This design was run with modified .lib files in place of the original ASAP7 PDK's. Gate delays, capacitances and power were changed (see the excerpt below), so these are not the results of the original ASAP7. The PDK's .lef, .gds and wire RC files are unchanged.

<file path="src/rtl/pcm_to_i2s_tx_pkg.sv">
`default_nettype none
// ============================================================================
// Module  : pcm_to_i2s_tx_pkg
// Brief   : Shared defaults and FSM state encoding for the I2S transmitter.
// Revision: 1.0 - initial release
// ============================================================================
package pcm_to_i2s_tx_pkg;

    localparam int NUMBER_OF_BITS = 16;
    localparam int SLOT_BITS      = 32;
    localparam int CLK_DIV        = 2;

    typedef enum logic [0:0] {
        ST_IDLE = 1'b0,
        ST_RUN  = 1'b1
    } state_t;

endpackage
`default_nettype wire

</file>
<file path="src/rtl/pcm_to_i2s_tx_clkgen.sv">
`default_nettype none
// ============================================================================
// Module  : pcm_to_i2s_tx_clkgen
// Brief   : Divides clk down to the I2S bit clock and strobes each sck fall.
// Revision: 1.0 - initial release
// ============================================================================
module pcm_to_i2s_tx_clkgen #(
    parameter int CLK_DIV = 2
) (
    input  logic clk,
    input  logic reset,
    input  logic i_run,
    output logic o_sck,
    output logic o_fall
);

    localparam int c_dw = (CLK_DIV > 1) ? $clog2(CLK_DIV) : 1;
    localparam logic [c_dw-1:0] c_div_last = c_dw'(CLK_DIV - 1);

    logic [c_dw-1:0] r_div_cnt;
    logic            r_sck;
    logic            w_tick;

    assign w_tick = i_run && (r_div_cnt == c_div_last);

    // The fall strobe coincides with the clk edge that drives sck low.
    assign o_fall = w_tick && r_sck;
    assign o_sck  = r_sck;

    always_ff @(posedge clk) begin
        if (reset || !i_run) begin
            r_div_cnt <= '0;
            r_sck     <= 1'b0;
        end else if (w_tick) begin
            r_div_cnt <= '0;
            r_sck     <= ~r_sck;
        end else begin
            r_div_cnt <= r_div_cnt + c_dw'(1);
        end
    end

endmodule
`default_nettype wire

</file>
<file path="src/rtl/pcm_to_i2s_tx.sv">
`default_nettype none
// ============================================================================
// Module  : pcm_to_i2s_tx
// Brief   : I2S transmitter; serialises one buffered stereo PCM pair per frame.
// Revision: 1.0 - initial release
// ============================================================================
module pcm_to_i2s_tx #(
    parameter int NUMBER_OF_BITS = pcm_to_i2s_tx_pkg::NUMBER_OF_BITS,
    parameter int SLOT_BITS      = pcm_to_i2s_tx_pkg::SLOT_BITS,
    parameter int CLK_DIV        = pcm_to_i2s_tx_pkg::CLK_DIV
) (
    input  logic                      clk,
    input  logic                      reset,
    input  logic                      enable,
    input  logic                      in_valid,
    output logic                      in_ready,
    input  logic [NUMBER_OF_BITS-1:0] in_left,
    input  logic [NUMBER_OF_BITS-1:0] in_right,
    output logic                      sck,
    output logic                      ws,
    output logic                      sd,
    output logic                      underrun,
    output logic                      busy
);

    import pcm_to_i2s_tx_pkg::*;

    localparam int c_cw = $clog2(2 * SLOT_BITS);
    localparam logic [c_cw-1:0] c_last  = c_cw'(2 * SLOT_BITS - 1);
    localparam logic [c_cw-1:0] c_slot  = c_cw'(SLOT_BITS);
    localparam logic [c_cw-1:0] c_nbits = c_cw'(NUMBER_OF_BITS);

    state_t                    r_state;
    logic [c_cw-1:0]           r_bit_cnt;
    logic                      r_ws;
    logic                      r_sd;
    logic                      r_underrun;
    logic                      r_hold_empty;
    logic [NUMBER_OF_BITS-1:0] r_hold_l;
    logic [NUMBER_OF_BITS-1:0] r_hold_r;
    logic [NUMBER_OF_BITS-1:0] r_sh_l;
    logic [NUMBER_OF_BITS-1:0] r_sh_r;

    logic            w_fall;
    logic            w_wrap;
    logic [c_cw-1:0] w_next;
    logic            w_next_right;
    logic [c_cw-1:0] w_pos;
    logic            w_data_bit;
    logic            w_xfer;

    pcm_to_i2s_tx_clkgen #(
        .CLK_DIV (CLK_DIV)
    ) u_clkgen (
        .clk    (clk),
        .reset  (reset),
        .i_run  (r_state == ST_RUN),
        .o_sck  (sck),
        .o_fall (w_fall)
    );

    assign w_wrap       = (r_bit_cnt == c_last);
    assign w_next       = w_wrap ? '0 : r_bit_cnt + c_cw'(1);
    assign w_next_right = (w_next >= c_slot);
    assign w_pos        = w_next_right ? (w_next - c_slot) : w_next;
    // Slot position 0 is the I2S one-bit delay; positions past the sample are padding.
    assign w_data_bit   = (w_pos != '0) && (w_pos <= c_nbits);
    assign w_xfer       = in_valid && r_hold_empty;

    assign in_ready = r_hold_empty;
    assign ws       = r_ws;
    assign sd       = r_sd;
    assign underrun = r_underrun;
    assign busy     = (r_state == ST_RUN);

    always_ff @(posedge clk) begin
        if (reset) begin
            r_state      <= ST_IDLE;
            r_bit_cnt    <= c_last;
            r_ws         <= 1'b1;
            r_sd         <= 1'b0;
            r_underrun   <= 1'b0;
            r_hold_empty <= 1'b1;
            r_hold_l     <= '0;
            r_hold_r     <= '0;
            r_sh_l       <= '0;
            r_sh_r       <= '0;
        end else begin
            r_underrun <= 1'b0;
            if (w_xfer) begin
                r_hold_l     <= in_left;
                r_hold_r     <= in_right;
                r_hold_empty <= 1'b0;
            end
            case (r_state)
                ST_IDLE: begin
                    if (enable) begin
                        r_state <= ST_RUN;
                    end
                end
                default: begin
                    if (w_fall) begin
                        if (w_wrap && !enable) begin
                            r_state   <= ST_IDLE;
                            r_bit_cnt <= c_last;
                            r_ws      <= 1'b1;
                            r_sd      <= 1'b0;
                        end else begin
                            r_bit_cnt <= w_next;
                            r_ws      <= w_next_right;
                            if (w_wrap) begin
                                // Unload cannot collide with a transfer: it needs a full register.
                                if (!r_hold_empty) begin
                                    r_sh_l       <= r_hold_l;
                                    r_sh_r       <= r_hold_r;
                                    r_hold_empty <= 1'b1;
                                end else begin
                                    r_sh_l     <= '0;
                                    r_sh_r     <= '0;
                                    r_underrun <= 1'b1;
                                end
                                r_sd <= 1'b0;
                            end else if (w_data_bit) begin
                                if (w_next_right) begin
                                    r_sd   <= r_sh_r[NUMBER_OF_BITS-1];
                                    r_sh_r <= r_sh_r << 1;
                                end else begin
                                    r_sd   <= r_sh_l[NUMBER_OF_BITS-1];
                                    r_sh_l <= r_sh_l << 1;
                                end
                            end else begin
                                r_sd <= 1'b0;
                            end
                        end
                    end
                end
            endcase
        end
    end

endmodule
`default_nettype wire

</file>
<file path="config.mk">
export PLATFORM = asap7
export DESIGN_NAME = pcm_to_i2s_tx
export DESIGN_NICKNAME = d
export VERILOG_FILES = /design/src/rtl/pcm_to_i2s_tx_pkg.sv /design/src/rtl/pcm_to_i2s_tx_clkgen.sv /design/src/rtl/pcm_to_i2s_tx.sv
export SDC_FILE = /design/constraint.sdc
export NUM_CORES = 1
export LEC_CHECK = 0
export BC_NLDM_LIB_FILES = /design/modified/asap7sc7p5t_AO_RVT_FF_nldm_211120.lib /design/modified/asap7sc7p5t_INVBUF_RVT_FF_nldm_220122.lib /design/modified/asap7sc7p5t_OA_RVT_FF_nldm_211120.lib /design/modified/asap7sc7p5t_SIMPLE_RVT_FF_nldm_211120.lib /design/modified/asap7sc7p5t_SEQ_RVT_FF_nldm_220123.lib
export BUFFER_PORTS_ARGS = -buffer_cell BUFx2_ASAP7_75t_R
export CAP_MARGIN = 5
export CORE_AREA = 1 1 9.2 12.6
export CORNER = BC
export CTS_BUF_LIST = BUFx2_ASAP7_75t_R
export DETAILED_ROUTE_END_ITERATION = 8
export DIE_AREA = 0 0 10.2 13.6
export MAX_ROUTING_LAYER = M5
export PLACE_DENSITY = 0.79
export SETUP_SLACK_MARGIN = 30.0
export SYNTH_ARGS = -nofsm -noshare
export SYNTH_HDL_FRONTEND = slang
export SYNTH_SLANG_ARGS = --single-unit
</file>
<file path="constraint.sdc">
# times in ps, capacitances in fF
create_clock -name clk -period 150 [get_ports clk]
set_input_delay 22.5 -clock clk [delete_from_list [all_inputs] [get_ports clk]]
set_output_delay 22.5 -clock clk [all_outputs]
set_load 2 [all_outputs]
</file>
<file path="asap7_excerpts/config.mk">
# Some lines of asap7/config.mk
# The design's config.mk overrides what is set with ?=.
export DONT_USE_CELLS          = *x1p*_ASAP7* *xp*_ASAP7*
export DONT_USE_CELLS          += SDF* ICG*
export MIN_ROUTING_LAYER       ?= M2
export MIN_CLK_ROUTING_LAYER   ?= M4
export MAX_ROUTING_LAYER       ?= M7
</file>
<file path="asap7_excerpts/tech.lef">
# Some lines of asap7/lef/asap7_tech_1x_201209.lef
LAYER M2
  TYPE ROUTING ;
  DIRECTION HORIZONTAL ;
  WIDTH 0.018 ;
  PITCH 0.045 0.036 ;
END M2
LAYER M3
  TYPE ROUTING ;
  DIRECTION VERTICAL ;
  PITCH 0.036 ;
  WIDTH 0.018 ;
END M3
LAYER M4
  TYPE ROUTING ;
  DIRECTION HORIZONTAL ;
  PITCH 0.048 ;
  WIDTH 0.024 ;
END M4
LAYER M5
  TYPE ROUTING ;
  DIRECTION VERTICAL ;
  PITCH 0.048 ;
  WIDTH 0.024 ;
END M5
LAYER M6
  TYPE ROUTING ;
  DIRECTION HORIZONTAL ;
  PITCH 0.064 ;
  WIDTH 0.032 ;
END M6
LAYER M7
  TYPE ROUTING ;
  DIRECTION VERTICAL ;
  PITCH 0.064 ;
  WIDTH 0.032 ;
  TYPE ROUTING ;
  DIRECTION VERTICAL ;
END M7
# Some lines of asap7/lef/asap7sc7p5t_28_R_1x_220121a.lef
SITE asap7sc7p5t
  CLASS CORE ;
  SIZE 0.054 BY 0.270 ;
END asap7sc7p5t
</file>
<file path="asap7_excerpts/setRC.tcl">
# Some lines of asap7/setRC.tcl
# kohm/um and fF/um, for estimates until the routed wires are extracted.
set_layer_rc -layer M2 -resistance 4.62311E-02 -capacitance 1.84542E-01
set_layer_rc -layer M3 -resistance 3.63251E-02 -capacitance 1.53955E-01
set_layer_rc -layer M4 -resistance 2.03083E-02 -capacitance 1.89434E-01
set_layer_rc -layer M5 -resistance 1.93005E-02 -capacitance 1.71593E-01
set_layer_rc -layer M6 -resistance 1.18619E-02 -capacitance 1.76146E-01
set_layer_rc -layer M7 -resistance 1.25311E-02 -capacitance 1.47030E-01
set_wire_rc -signal -resistance 3.23151E-02 -capacitance 1.73323E-01
set_wire_rc -clock -resistance 5.13971E-02 -capacitance 1.44549E-01
</file>
<file path="asap7_excerpts/modified/cells.lib">
/* Modified .lib (not the original ASAP7 values) */
/* An excerpt, not the whole library; the values are the modified ones that the flow read. Cells:
   for some kinds of gate, the type with the most total area after synthesis of run 1. It also
   covers part of the worst setup path after synthesis of run 1. Some of that path's arcs have their
   delay table, with only the index points near the path's slews and loads. Further tables are
   examples, with their first few index points only. Units and nominal conditions, the same in each
   file, are given once. Other cells, attributes and tables are omitted. */
/* /design/modified/asap7sc7p5t_AO_RVT_FF_nldm_211120.lib (modified) */
library (asap7sc7p5t_AO_RVT_FF_nldm_211120) {
  delay_model : table_lookup;
  capacitive_load_unit (1,ff);
  leakage_power_unit : "1pW";
  time_unit : "1ps";
  voltage_unit : "1V";
  nom_voltage : 0.77;
  lu_table_template (delay_template_7x7_x1) {
    variable_1 : input_net_transition;
    variable_2 : total_output_net_capacitance;
  }
  power_lut_template (power_template_7x7_x1) {
    variable_1 : input_transition_time;
    variable_2 : total_output_net_capacitance;
  }
  cell (AOI211x1_ASAP7_75t_R) {
    area : 0.17496;
    leakage_power () {
      value : 54.8422;
    }
    pin (Y) {
      direction : output;
      function : "(!A1 * !B * !C) + (!A2 * !B * !C)";
      internal_power () {
        related_pin : "C";
        when : "(!A1 * !A2 * !B)";
        rise_power (power_template_7x7_x1) {
          index_1 ("5, 10, 20");
          index_2 ("0.72, 1.44");
          values ( \
            "0.218512, 0.222323", \
            "0.213638, 0.216226", \
            "0.21266, 0.213805" \
          );
        }
      }
    }
    pin (A1) {
      direction : input;
      capacitance : 0.934085;
    }
    pin (A2) {
      direction : input;
      capacitance : 1.01694;
    }
    pin (B) {
      direction : input;
      capacitance : 0.994574;
    }
    pin (C) {
      direction : input;
      capacitance : 1.08087;
    }
  }
  cell (AOI21x1_ASAP7_75t_R) {
    area : 0.11664;
    pin (Y) {
      direction : output;
      function : "(!A1 * !B) + (!A2 * !B)";
      timing () {
        related_pin : "A2";
        timing_sense : negative_unate;
        timing_type : combinational;
        cell_rise (delay_template_7x7_x1) {
          index_1 ("5, 10");
          index_2 ("0.36, 0.72");
          values ( \
            "3.37571, 3.86373", \
            "3.96043, 4.47548" \
          );
        }
      }
    }
    pin (A1) {
      direction : input;
      capacitance : 1.26459;
    }
    pin (A2) {
      direction : input;
      capacitance : 1.11157;
    }
    pin (B) {
      direction : input;
      capacitance : 1.26645;
    }
  }
}
/* /design/modified/asap7sc7p5t_INVBUF_RVT_FF_nldm_220122.lib (modified) */
library (asap7sc7p5t_INVBUF_RVT_FF_nldm_211120) {
  lu_table_template (delay_template_7x7_x1) {
    variable_1 : input_net_transition;
    variable_2 : total_output_net_capacitance;
  }
  power_lut_template (power_template_7x7_x1) {
    variable_1 : input_transition_time;
    variable_2 : total_output_net_capacitance;
  }
  cell (BUFx2_ASAP7_75t_R) {
    area : 0.0729;
    leakage_power () {
      value : 107.853;
    }
    pin (Y) {
      direction : output;
      function : "A";
      internal_power () {
        related_pin : "A";
        rise_power (power_template_7x7_x1) {
          index_1 ("5, 10");
          index_2 ("1.44, 2.88");
          values ( \
            "0.164474, 0.17198", \
            "0.159551, 0.166087" \
          );
        }
      }
    }
    pin (A) {
      direction : input;
      capacitance : 0.525108;
    }
  }
  cell (BUFx3_ASAP7_75t_R) {
    area : 0.08748;
    pin (Y) {
      direction : output;
      function : "A";
      timing () {
        related_pin : "A";
        timing_sense : positive_unate;
        timing_type : combinational;
        cell_fall (delay_template_7x7_x1) {
          index_1 ("5, 10");
          index_2 ("2.88, 5.76, 11.52");
          values ( \
            "7.99571, 9.57122, 12.3539", \
            "8.93246, 10.504, 13.2878" \
          );
        }
      }
    }
    pin (A) {
      direction : input;
      capacitance : 0.631097;
    }
  }
  cell (BUFx6f_ASAP7_75t_R) {
    area : 0.1458;
    pin (Y) {
      direction : output;
      function : "A";
      timing () {
        related_pin : "A";
        timing_sense : positive_unate;
        timing_type : combinational;
        cell_fall (delay_template_7x7_x1) {
          index_1 ("5, 10, 20");
          index_2 ("5.76, 11.52");
          values ( \
            "7.70994, 9.29955", \
            "8.69078, 10.2921", \
            "10.4891, 12.0611" \
          );
        }
      }
    }
    pin (A) {
      direction : input;
      capacitance : 1.21318;
    }
  }
  cell (INVx1_ASAP7_75t_R) {
    area : 0.04374;
    leakage_power () {
      value : 23.4837;
    }
    pin (Y) {
      direction : output;
      function : "!A";
      timing () {
        related_pin : "A";
        timing_sense : negative_unate;
        timing_type : combinational;
        cell_rise (delay_template_7x7_x1) {
          index_1 ("5, 10, 20");
          index_2 ("0.72, 1.44");
          values ( \
            "2.57403, 3.55277", \
            "3.30653, 4.38621", \
            "4.34317, 5.7773" \
          );
        }
      }
    }
    pin (A) {
      direction : input;
      capacitance : 0.60167;
    }
  }
}
/* /design/modified/asap7sc7p5t_OA_RVT_FF_nldm_211120.lib (modified) */
library (asap7sc7p5t_OA_RVT_FF_nldm_211120) {
  lu_table_template (delay_template_7x7_x1) {
    variable_1 : input_net_transition;
    variable_2 : total_output_net_capacitance;
  }
  cell (OA211x2_ASAP7_75t_R) {
    area : 0.11664;
    leakage_power () {
      value : 78.0077;
    }
    pin (Y) {
      direction : output;
      function : "(A1 * B * C) + (A2 * B * C)";
    }
    pin (A1) {
      direction : input;
      capacitance : 0.416698;
    }
    pin (A2) {
      direction : input;
      capacitance : 0.439223;
    }
    pin (B) {
      direction : input;
      capacitance : 0.336503;
    }
    pin (C) {
      direction : input;
      capacitance : 0.344391;
    }
  }
  cell (OA21x2_ASAP7_75t_R) {
    area : 0.10206;
    pin (Y) {
      direction : output;
      function : "(A1 * B) + (A2 * B)";
      timing () {
        related_pin : "A2";
        timing_sense : positive_unate;
        timing_type : combinational;
        cell_fall (delay_template_7x7_x1) {
          index_1 ("5, 10, 20");
          index_2 ("1.44, 2.88");
          values ( \
            "12.4992, 14.3381", \
            "13.533, 15.3342", \
            "15.753, 17.5629" \
          );
        }
      }
    }
    pin (A1) {
      direction : input;
      capacitance : 0.476135;
    }
    pin (A2) {
      direction : input;
      capacitance : 0.499337;
    }
    pin (B) {
      direction : input;
      capacitance : 0.489967;
    }
  }
}
/* /design/modified/asap7sc7p5t_SIMPLE_RVT_FF_nldm_211120.lib (modified) */
library (asap7sc7p5t_SIMPLE_RVT_FF_nldm_250407) {
  lu_table_template (delay_template_7x7) {
    variable_1 : input_net_transition;
    variable_2 : total_output_net_capacitance;
  }
  cell (AND4x1_ASAP7_75t_R) {
    area : 0.10206;
    cell_leakage_power : 49.2877;
    leakage_power () {
      value : 49.2877;
    }
    pin (Y) {
      direction : output;
      function : "(A * B * C * D)";
      timing () {
        related_pin : "A";
        timing_sense : positive_unate;
        timing_type : combinational;
        cell_rise (delay_template_7x7) {
          index_1 ("5, 10, 20");
          index_2 ("0.72, 1.44");
          values ( \
            "15.2274, 17.5357", \
            "16.1535, 18.4607", \
            "18.2265, 20.5232" \
          );
        }
      }
    }
    pin (A) {
      direction : input;
      capacitance : 0.591831;
    }
    pin (B) {
      direction : input;
      capacitance : 0.552473;
    }
    pin (C) {
      direction : input;
      capacitance : 0.5509;
    }
    pin (D) {
      direction : input;
      capacitance : 0.56705;
    }
  }
  cell (NAND2x1_ASAP7_75t_R) {
    area : 0.08748;
    cell_leakage_power : 95.6599;
    leakage_power () {
      value : 95.6599;
    }
    pin (Y) {
      direction : output;
      function : "(!A) + (!B)";
      timing () {
        related_pin : "A";
        timing_sense : negative_unate;
        timing_type : combinational;
        cell_rise (delay_template_7x7) {
          index_1 ("5, 10, 20");
          index_2 ("0.72, 1.44, 2.88");
          values ( \
            "4.80806, 6.04946, 8.46257", \
            "5.82427, 7.07308, 9.50262", \
            "7.62247, 9.10836, 11.6337" \
          );
        }
      }
    }
    pin (A) {
      direction : input;
      capacitance : 0.992662;
    }
    pin (B) {
      direction : input;
      capacitance : 0.994106;
    }
  }
  cell (NOR2x1_ASAP7_75t_R) {
    area : 0.08748;
    cell_leakage_power : 34.4047;
    leakage_power () {
      value : 34.4047;
    }
    pin (Y) {
      direction : output;
      function : "(!A * !B)";
      timing () {
        related_pin : "A";
        timing_sense : negative_unate;
        timing_type : combinational;
        cell_rise (delay_template_7x7) {
          index_1 ("5, 10");
          index_2 ("0.72, 1.44");
          values ( \
            "3.77544, 4.82658", \
            "4.45359, 5.53828" \
          );
        }
      }
    }
    pin (A) {
      direction : input;
      capacitance : 0.969602;
    }
    pin (B) {
      direction : input;
      capacitance : 0.982729;
    }
  }
  cell (OR4x1_ASAP7_75t_R) {
    area : 0.10206;
    cell_leakage_power : 48.486;
    leakage_power () {
      value : 48.486;
    }
    pin (Y) {
      direction : output;
      function : "(A) + (B) + (C) + (D)";
    }
    pin (A) {
      direction : input;
      capacitance : 0.591237;
    }
    pin (B) {
      direction : input;
      capacitance : 0.552281;
    }
    pin (C) {
      direction : input;
      capacitance : 0.551101;
    }
    pin (D) {
      direction : input;
      capacitance : 0.567399;
    }
  }
  cell (OR5x1_ASAP7_75t_R) {
    area : 0.11664;
    pin (Y) {
      direction : output;
      function : "(A) + (B) + (C) + (D) + (E)";
      timing () {
        related_pin : "B";
        timing_sense : positive_unate;
        timing_type : combinational;
        cell_fall (delay_template_7x7) {
          index_1 ("20, 40");
          index_2 ("1.44, 2.88");
          values ( \
            "21.6439, 24.9334", \
            "24.2657, 27.5819" \
          );
        }
      }
      timing () {
        related_pin : "E";
        timing_sense : positive_unate;
        timing_type : combinational;
        cell_fall (delay_template_7x7) {
          index_1 ("5, 10, 20");
          index_2 ("0.72, 1.44");
          values ( \
            "20.1653, 22.1974", \
            "20.7001, 22.7271", \
            "21.6309, 23.6595" \
          );
        }
      }
    }
    pin (A) {
      direction : input;
      capacitance : 0.510606;
    }
    pin (B) {
      direction : input;
      capacitance : 0.47023;
    }
    pin (C) {
      direction : input;
      capacitance : 0.468427;
    }
    pin (D) {
      direction : input;
      capacitance : 0.468792;
    }
    pin (E) {
      direction : input;
      capacitance : 0.505484;
    }
  }
  cell (XOR2x2_ASAP7_75t_R) {
    area : 0.16038;
    cell_leakage_power : 190.841;
    leakage_power () {
      value : 190.841;
    }
    pin (Y) {
      direction : output;
      function : "(A * !B) + (!A * B)";
      timing () {
        related_pin : "A";
        timing_sense : non_unate;
        timing_type : combinational;
        cell_rise (delay_template_7x7) {
          index_1 ("5, 10");
          index_2 ("1.44, 2.88");
          values ( \
            "17.8379, 19.8343", \
            "18.971, 20.9705" \
          );
        }
      }
    }
    pin (A) {
      direction : input;
      capacitance : 0.786703;
    }
    pin (B) {
      direction : input;
      capacitance : 0.854575;
    }
  }
}
/* /design/modified/asap7sc7p5t_SEQ_RVT_FF_nldm_220123.lib (modified) */
library (asap7sc7p5t_SEQ_RVT_FF_nldm_220123) {
  lu_table_template (delay_template_7x7) {
    variable_1 : input_net_transition;
    variable_2 : total_output_net_capacitance;
  }
  power_lut_template (passive_power_template_7x1) {
    variable_1 : input_transition_time;
  }
  cell (DFFHQNx1_ASAP7_75t_R) {
    area : 0.2916;
    leakage_power () {
      value : 116.037;
    }
    pin (QN) {
      direction : output;
      function : "IQN";
      timing () {
        related_pin : "CLK";
        timing_sense : non_unate;
        timing_type : rising_edge;
        cell_fall (delay_template_7x7) {
          index_1 ("5, 10");
          index_2 ("2.88, 5.76");
          values ( \
            "37.409, 45.383", \
            "38.7855, 46.7586" \
          );
        }
      }
    }
    pin (CLK) {
      direction : input;
      capacitance : 0.417608;
      internal_power () {
        when : "(!D * !QN)";
        fall_power (passive_power_template_7x1) {
          index_1 ("5, 10, 20");
          values ( \
            "0.489058, 0.485111, 0.481597" \
          );
        }
      }
    }
    pin (D) {
      direction : input;
      capacitance : 0.49708;
    }
    ff (IQN,IQNN) {
      clocked_on : "CLK";
      next_state : "!D";
    }
  }
}
</file>
The following results are with the modified .lib, not the original.
* The excerpt's cells in the synthesized netlist of run 1
** Cells by type
- DFFHQNx1 :: count 76, area of all instances 22.162 um^2
- AOI211x1 :: count 30, area of all instances 5.249 um^2
- BUFx2 :: count 66, area of all instances 4.811 um^2
- OA211x2 :: count 32, area of all instances 3.732 um^2
- OR4x1 :: count 34, area of all instances 3.470 um^2
- NAND2x1 :: count 39, area of all instances 3.412 um^2
- OA21x2 :: count 31, area of all instances 3.164 um^2
- AND4x1 :: count 16, area of all instances 1.633 um^2
- INVx1 :: count 11, area of all instances 0.481 um^2
- BUFx3 :: count 4, area of all instances 0.350 um^2
- NOR2x1 :: count 4, area of all instances 0.350 um^2
- OR5x1 :: count 3, area of all instances 0.350 um^2
- BUFx6f :: count 2, area of all instances 0.292 um^2
- AOI21x1 :: count 2, area of all instances 0.233 um^2
- XOR2x2 :: count 1, area of all instances 0.160 um^2
- types not in the excerpt (11) :: count 52, area of all instances 5.147 um^2
- all cells :: count 403, area of all instances 54.996 um^2

* Worst setup path after synthesis of run 1, arc by arc
Ideal clock, no wire load.
** Launch
- Path kind :: reg2reg
- Launch clock arrival :: 0.0 ps
** Arcs
- DFFHQNx1 :: timing arc CLK to QN, edges rise to fall, input transition 0.0 ps, output load 4.39 fF, cell delay 40.2 ps
- OR5x1 :: timing arc B to Y, edges fall to fall, input transition 28.6 ps, output load 2.10 fF, cell delay 24.3 ps
- BUFx6f :: timing arc A to Y, edges fall to fall, input transition 12.1 ps, output load 6.30 fF, cell delay 9.2 ps
- BUFx3 :: timing arc A to Y, edges fall to fall, input transition 5.1 ps, output load 5.59 fF, cell delay 9.5 ps
- OA21x2 :: timing arc A2 to Y, edges fall to fall, input transition 7.2 ps, output load 0.51 fF, cell delay 11.8 ps
- OR5x1 :: timing arc E to Y, edges fall to fall, input transition 4.3 ps, output load 1.11 fF, cell delay 21.2 ps
- AOI21x1 :: timing arc A2 to Y, edges fall to rise, input transition 8.6 ps, output load 0.50 fF, cell delay 4.0 ps
** At the end point
- Arrival time :: 120.2 ps
- Data required time :: 136.5 ps
- Setup slack :: 16.3 ps

The following results are with the modified .lib, not the original.
==> run summary, run 1 <==
Status: finished, final reports clean
Setup crit start kind: flop
Area grow syn2layout: 8.09%
Total track usage: 11.6%
DR vias/cell: 7.28
Clock slew at the register clock pins of the worst setup and hold paths: 14 ps
Max-slew headroom: 78.6%
Sequential area share after synthesis: 40.3%
Fin Hold WS: 3.65 ps
Via count: 3656
CP max FO: 34
Worst-margin pin slew: 68.4 ps
Switching Fraction: 32.5%
Final ANT Viol Nets: 0
Fmax: 8.19 GHz
Synthesized net count: 439
CTS Buf Count: 9
Netlist cell types: 26
Sum Neg Setup Slack: 0 ps
Die height: 13.6 um
Buffers added on ports: 41
Power, Total: 1.01 mW
Longest Clk Path Bufs: 2
Tmin final: 122 ps
Fin cells: 502
Final hold vios: 0
DRT Pass-1 Iters: 3
Cell Pwr Density: 17000 mW/mm^2
Sw power: 0.329 mW
DRC viols: 0
RSZ-0062 raised after global routing: yes
Antenna cells: 0
Global-route wire length before repair: 1560 um
Flops & latches, synth: 76
Detailed-placement wirelength estimate: 602 um
Synthesized instance count: 403
Sequential share of power: 55.1%
Clk pwr share: 30.4%
Vias in the first global route: 3463
Largest net degree at the start of global routing: 35
Routed len/inst: 1.92 um
Worst vdd ir: 0.00501 V
Critical path data arrival time: 100 ps
Crit path kind: reg -> out
Max-Cap Viols: 0
Mapped Area: 55.0 sq um
H-tree depth: 3
Layout cell share with drive strength beyond 1: 38.5%
Mean Syn Cell Area: 0.136 sq um
# rows: 42
# hold bufs at CTS: 0
Starting DRT DRC Count: 84
Clock Skew: 1.99 ps
Final setup viols: 0
Internal: 0.684 mW
Final Cell Area: 59.4 sq um
Largest area contributor in the netlist: DFFHQNx1
DP Area: 56.4 sq um
Synth top area share: 40.3%
Post-Route WL: 965 um
Die area: 139 sq um
Worst-Skew Late Latency: 25 ps
Die span in x: 10.2 um
Max-slew violations: 0
Endpoint kind of the worst setup timing path: output pin
Placed cell count: 472
TritonCTS clock tree: done
Period utilisation layout: 81.4%
Clk root buf: BUFx2
I/O pins: 42
Yosys warns: 1
GP Congestion: 0.569
Gr ovfl total: 0
Final nets: 449
Clk sinks: 76
Area contributors post-synth: DFFHQNx1 (40%), AOI211x1 (9.5%), BUFx2 (8.7%), OA211x2 (6.8%), OR4x1 (6.3%)
Required @ worst endpoint: 128 ps
Initial Utilization: 59.5%
Hold Path Class: in -> reg
P_leak: 33.1 nW
Comb pwr share: 14.6%
Core area: 92.5 sq um
## stage by stage
stage / setup WS, ps / util (%)
global placement: 17.7 / 61.0
detailed placement: 16.0 / 61.0
CTS: 30.0 / 63.3
global route: 27.4 / 64.3
floorplan: 19.9 / -
finish: 28.0 / 64.3
## logic make-up (layout without fill, tap and decap cells)
group | Yosys count | in the layout | synth area share (%)
compound gates | 127 | 127 | 28.2
xor+xnor | 1 | 1 | 0.292
buf+inv | 85 | 100 | 11.2
flops | 76 | 76 | 40.3
simple gates | 114 | 114 | 20.0
## registers in the layout, indices dropped and copies added, names as in the netlist
name	cells
r_hold_l	16
in_ready	1
u_clkgen.r_div_cnt	1
r_sh_l	16
r_hold_r	16
u_clkgen.o_sck	1
busy	1
r_bit_cnt	6
sd	1
underrun	1
r_sh_r	16
## cells in the final DEF (no fill, tap or decap), types with 6 or more instances in the layout
cell / synthesis / final
AND4x1: 16 / 16
AO21x1: 25 / 25
AOI211x1: 30 / 30
BUFx2: 66 / 51
BUFx3: 4 / 20
BUFx6f: 2 / 9
DFFHQNx1: 76 / 76
INVx1: 11 / 13
NAND2x1: 39 / 39
OA211x2: 32 / 32
OA21x2: 31 / 31
OAI21x1: 6 / 6
OR3x1: 7 / 7
OR4x1: 34 / 34
## timing repair
action | 4_1_cts | 5_1_grt
pin swaps | 3 | 16
gates resized for setup | 2 | 8
setup buffers | 6 | 5
endpoints found under the setup margin | 25 | 38
cloned | 2 | 1
## critical path, stage by stage (launching register included)
cell and delay (ps):
DFFHQNx1 35, INVx1 4, BUFx6f 8, BUFx2 14
## power by group through the flow
stage | Combinational (mW) | Sequential (mW) | Clock (mW)
after floorplan | 0.138 | 0.571 | 0
after global placement | 0.139 | 0.574 | 0
after detailed placement | 0.140 | 0.573 | 0
after CTS | 0.145 | 0.558 | 0.308
after global routing | 0.155 | 0.559 | 0.332
final | 0.148 | 0.558 | 0.307
## Yosys cell counts
cell	number
DFFHQNx1	76
BUFx2	66
NAND2x1	39
OR4x1	34
OA211x2	32
OA21x2	31
AOI211x1	30
AO21x1	25
AND4x1	16
INVx1	11
OR3x1	7
OAI21x1	6
BUFx3	4
NOR2x1	4
AND2x2	3
OR2x2	3
OR5x1	3
AOI21x1	2
BUFx4f	2
BUFx6f	2
NOR3x1	2
AND3x1	1
AND5x1	1
NAND2x2	1
OA31x2	1
XOR2x2	1
## layer usage
metal	global-route usage, %	wire, um
M2	19.3	380
M3	18.2	484
M4	2.51	70
M5	3.13	30
M6	-	0
M7	-	0
## area by class of cell
class	instances	area, sq um
Tap cell	84	2.45
Multi-Input combinational cell	242	26.8
Sequential cell	76	22.2
Inverter	11	0.481
Clock inverter	6	0.365
Clock buffer	10	0.729
Fill cell	487	33.0
Timing Repair Buffer	73	6.47
## path summary, 6_finish.rpt
kind	startpoint	to	cells after the start	slack (ps)
setup / recovery	in_ready	in_ready	3	28
hold / removal	enable	underrun	2	4
setup reg to reg	r_bit_cnt[1]	r_sh_r[0]	6	28
hold reg to reg	r_sh_r[9]	r_sh_r[9]	1	31
Power figures use the tool's default switching activity.
==> run 2: changes to the inputs <==
CORE_AREA = 1 1 9.6 13.2   (was 1 1 9.2 12.6)
DIE_AREA = 0 0 10.6 14.2   (was 0 0 10.2 13.6)
PLACE_DENSITY = 0.75   (was 0.79)
clock period = 110 ps   (was 150 ps; I/O delays follow)
The following results are with the modified .lib, not the original.
==> run 2 against run 1 <==
Net effect:
- the flow now finishes with violations (negative setup slack)
- total power grew 45%
- combinational power grew 95%
- clock skew grew 0.76 ps
- count of clock-buffer cells in the layout is the same
==> run summary, run 2 (synthesis gave the netlist of run 1 again) <==
Failing checks: negative setup slack
Period utilisation layout: 106%
Cell Pwr Density: 21500 mW/mm^2
I/O pins: 42
DP Area: 59.1 sq um
H-tree depth: 3
Max-Cap Viols: 0
Fillers: 501
FF-to-FF path depth: 6
RSZ-0062 raised after global routing: yes
Final worst slack: -7.14 ps
Max-slew violations: 0
DR vias/cell: 6.96
Max-slew headroom: 80.2%
Endpoint kind of the worst setup timing path: flop
Hold Path Class: in -> reg
R2R Path End: r_sh_r[10]
Status: finished, violations left
DRT Pass-1 Iters: 4
Worst Hold End: r_hold_l[1]
Initial Utilization: 54.3%
GP Congestion: 0.576
CP max stage cell: DFFHQNx1
Largest delay share family, worst path: simple AND/OR/NAND/NOR gates
P_leak: 46.7 nW
Global-route wire length before repair: 1780 um
Sw power: 0.483 mW
Most frequent cells in the layout: BUFx2 (77), DFFHQNx1 (76), BUFx3 (43), OR4x1 (34), OA211x2 (32)
Post-Route WL: 1140 um
Core area: 101 sq um
Clock Skew: 2.75 ps
Clk root buf: BUFx2
CTS Buf Count: 9
Routed len/inst: 1.96 um
Fmax: 8.54 GHz
Final ANT Viol Nets: 0
Area grow syn2layout: 24.5%
Gr ovfl total: 0
Clk sinks: 76
Final Cell Area: 68.5 sq um
Fin cells: 580
Critical Path Source: r_bit_cnt[1]
Final hold vios: 0
Buffers added on ports: 41
DRC viols: 0
Worst vdd ir: 0.00667 V
Clk pwr share: 28.5%
Crit-path cells: OR5x1, BUFx6f, BUFx12f, OR4x1, AND4x1, AOI211x1
Setup crit start kind: flop
Detailed-placement wirelength estimate: 631 um
Required @ worst endpoint: 128 ps
Starting DRT DRC Count: 85
Placed cell count: 495
Final nets: 523
Internal: 0.989 mW
Tmin final: 117 ps
Switching Fraction: 32.8%
CP max FO: 15
Largest incremental delay on the critical path: 34 ps
Longest Clk Path Bufs: 2
Vias in the first global route: 3765
Die span in x: 10.6 um
Sum Neg Setup Slack: -170 ps
Worst hold path depth: 2
Worst Hold Launch: in_left[1]
Die height: 14.2 um
Setup slack, reg-to-reg: -7 ps
Worst-margin pin slew: 63.4 ps
Crit path kind: reg -> reg
Via count: 4035
Crit path buffers/inverters: 2
Clock slew at the register clock pins of the worst setup and hold paths: 14 ps
TritonCTS clock tree: done
Final setup viols: 34
# rows: 44
Antenna cells: 0
FF-to-FF Start: r_bit_cnt[1]
Largest net degree at the start of global routing: 34
Total track usage: 12.1%
Critical path data arrival time: 135 ps
Layout cell share with drive strength beyond 1: 51.4%
Worst-Skew Late Latency: 26 ps
Die area: 151 sq um
Comb pwr share: 19.6%
Commonest non-fill, non-tap cell in the layout: BUFx2
Sequential share of power: 51.9%
run 2: cell types whose count changed in the layout (fill, tap and decap cells not counted), moves of 4 or more:
| cell | before | now |
|---|---|---|
| BUFx2 | 51 | 77 |
| NAND2x1 | 39 | 27 |
| NAND2x2 | 1 | 13 |
| BUFx3 | 20 | 43 |
| BUFx6f | 9 | 31 |
| BUFx12f | 0 | 4 |
run 2: power by group through the flow:
stage | Clock [mW] | Combinational, mW | Sequential (mW)
2_1_floorplan | 0 | 0.210 | 0.778
3_3_place_gp | 0 | 0.202 | 0.782
3_5_place_dp | 0 | 0.204 | 0.781
4_1_cts | 0.420 | 0.259 | 0.762
5_1_grt | 0.446 | 0.302 | 0.766
6_report | 0.419 | 0.289 | 0.764
run 2: how the worst max path moves through the flow:
stage / endpoint / slack (ps) / depth (start not counted)
after global placement: r_sh_l[5] / -8 / 6
after floorplan: r_sh_r[0] / -20 / 6
final: r_sh_r[10] / -7 / 6
after detailed placement: r_sh_l[11] / -9 / 6
after global routing: r_sh_l[11] / -9 / 6
after CTS: r_sh_l[4] / -4 / 6
run 2: final cells by class:
class,instances,area (sq um),area share [%]
multi-input combinational,242,27.7,40.4
sequential,76,22.2,32.4
timing repair buffer,147,14.4,21.1
tap,88,2.57,3.75
clock buffer,10,0.729,1.06
inverter,11,0.539,0.788
clock inverter,6,0.350,0.511
run 2: routing by layer:
layer / up-vias / part of all wire, % / track usage [%] / wire [um]
M1: 1606 / - / - / -
M2: 2205 / 37 / 19.8 / 424
M3: 198 / 53 / 19.7 / 596
M4: 26 / 7.3 / 2.71 / 83
M5: 0 / 2.6 / 2.68 / 30
M6: 0 / 0 / - / 0
M7: - / 0 / - / 0
run 2: what timing repair did:
action | in CTS | in global routing
resized for setup | 46 | 13
setup buffers | 25 | 4
setup endpoints to repair | 80 | 82
cloned | 8 | 2
endpoints found under the hold margin | 2 | 29
pin swaps | 26 | 14
hold buffers | 1 | 29
run 2: worst reg2reg max path, delay by kind of cell (launching register included):
kind                   cells  stage delay [ps]
AND/OR/NAND/NOR            3               54
flip-flops                 1               34
buffers and inverters      2               17
AO/OA/AOI/OAI              1                5
run 2: metrics by stage:
step	setup WS [ps]	power (mW)	hold WS, ps	util [%]
final	-7.14	1.47	2.44	67.6
after global routing	-9.06	1.51	0.0384	67.6
after CTS	-3.90	1.44	0.0785	64.4
after detailed placement	-8.56	0.985	26.0	58.3
after global placement	-7.67	0.983	26.0	58.3
after floorplan	-20.1	0.989	17.8	-
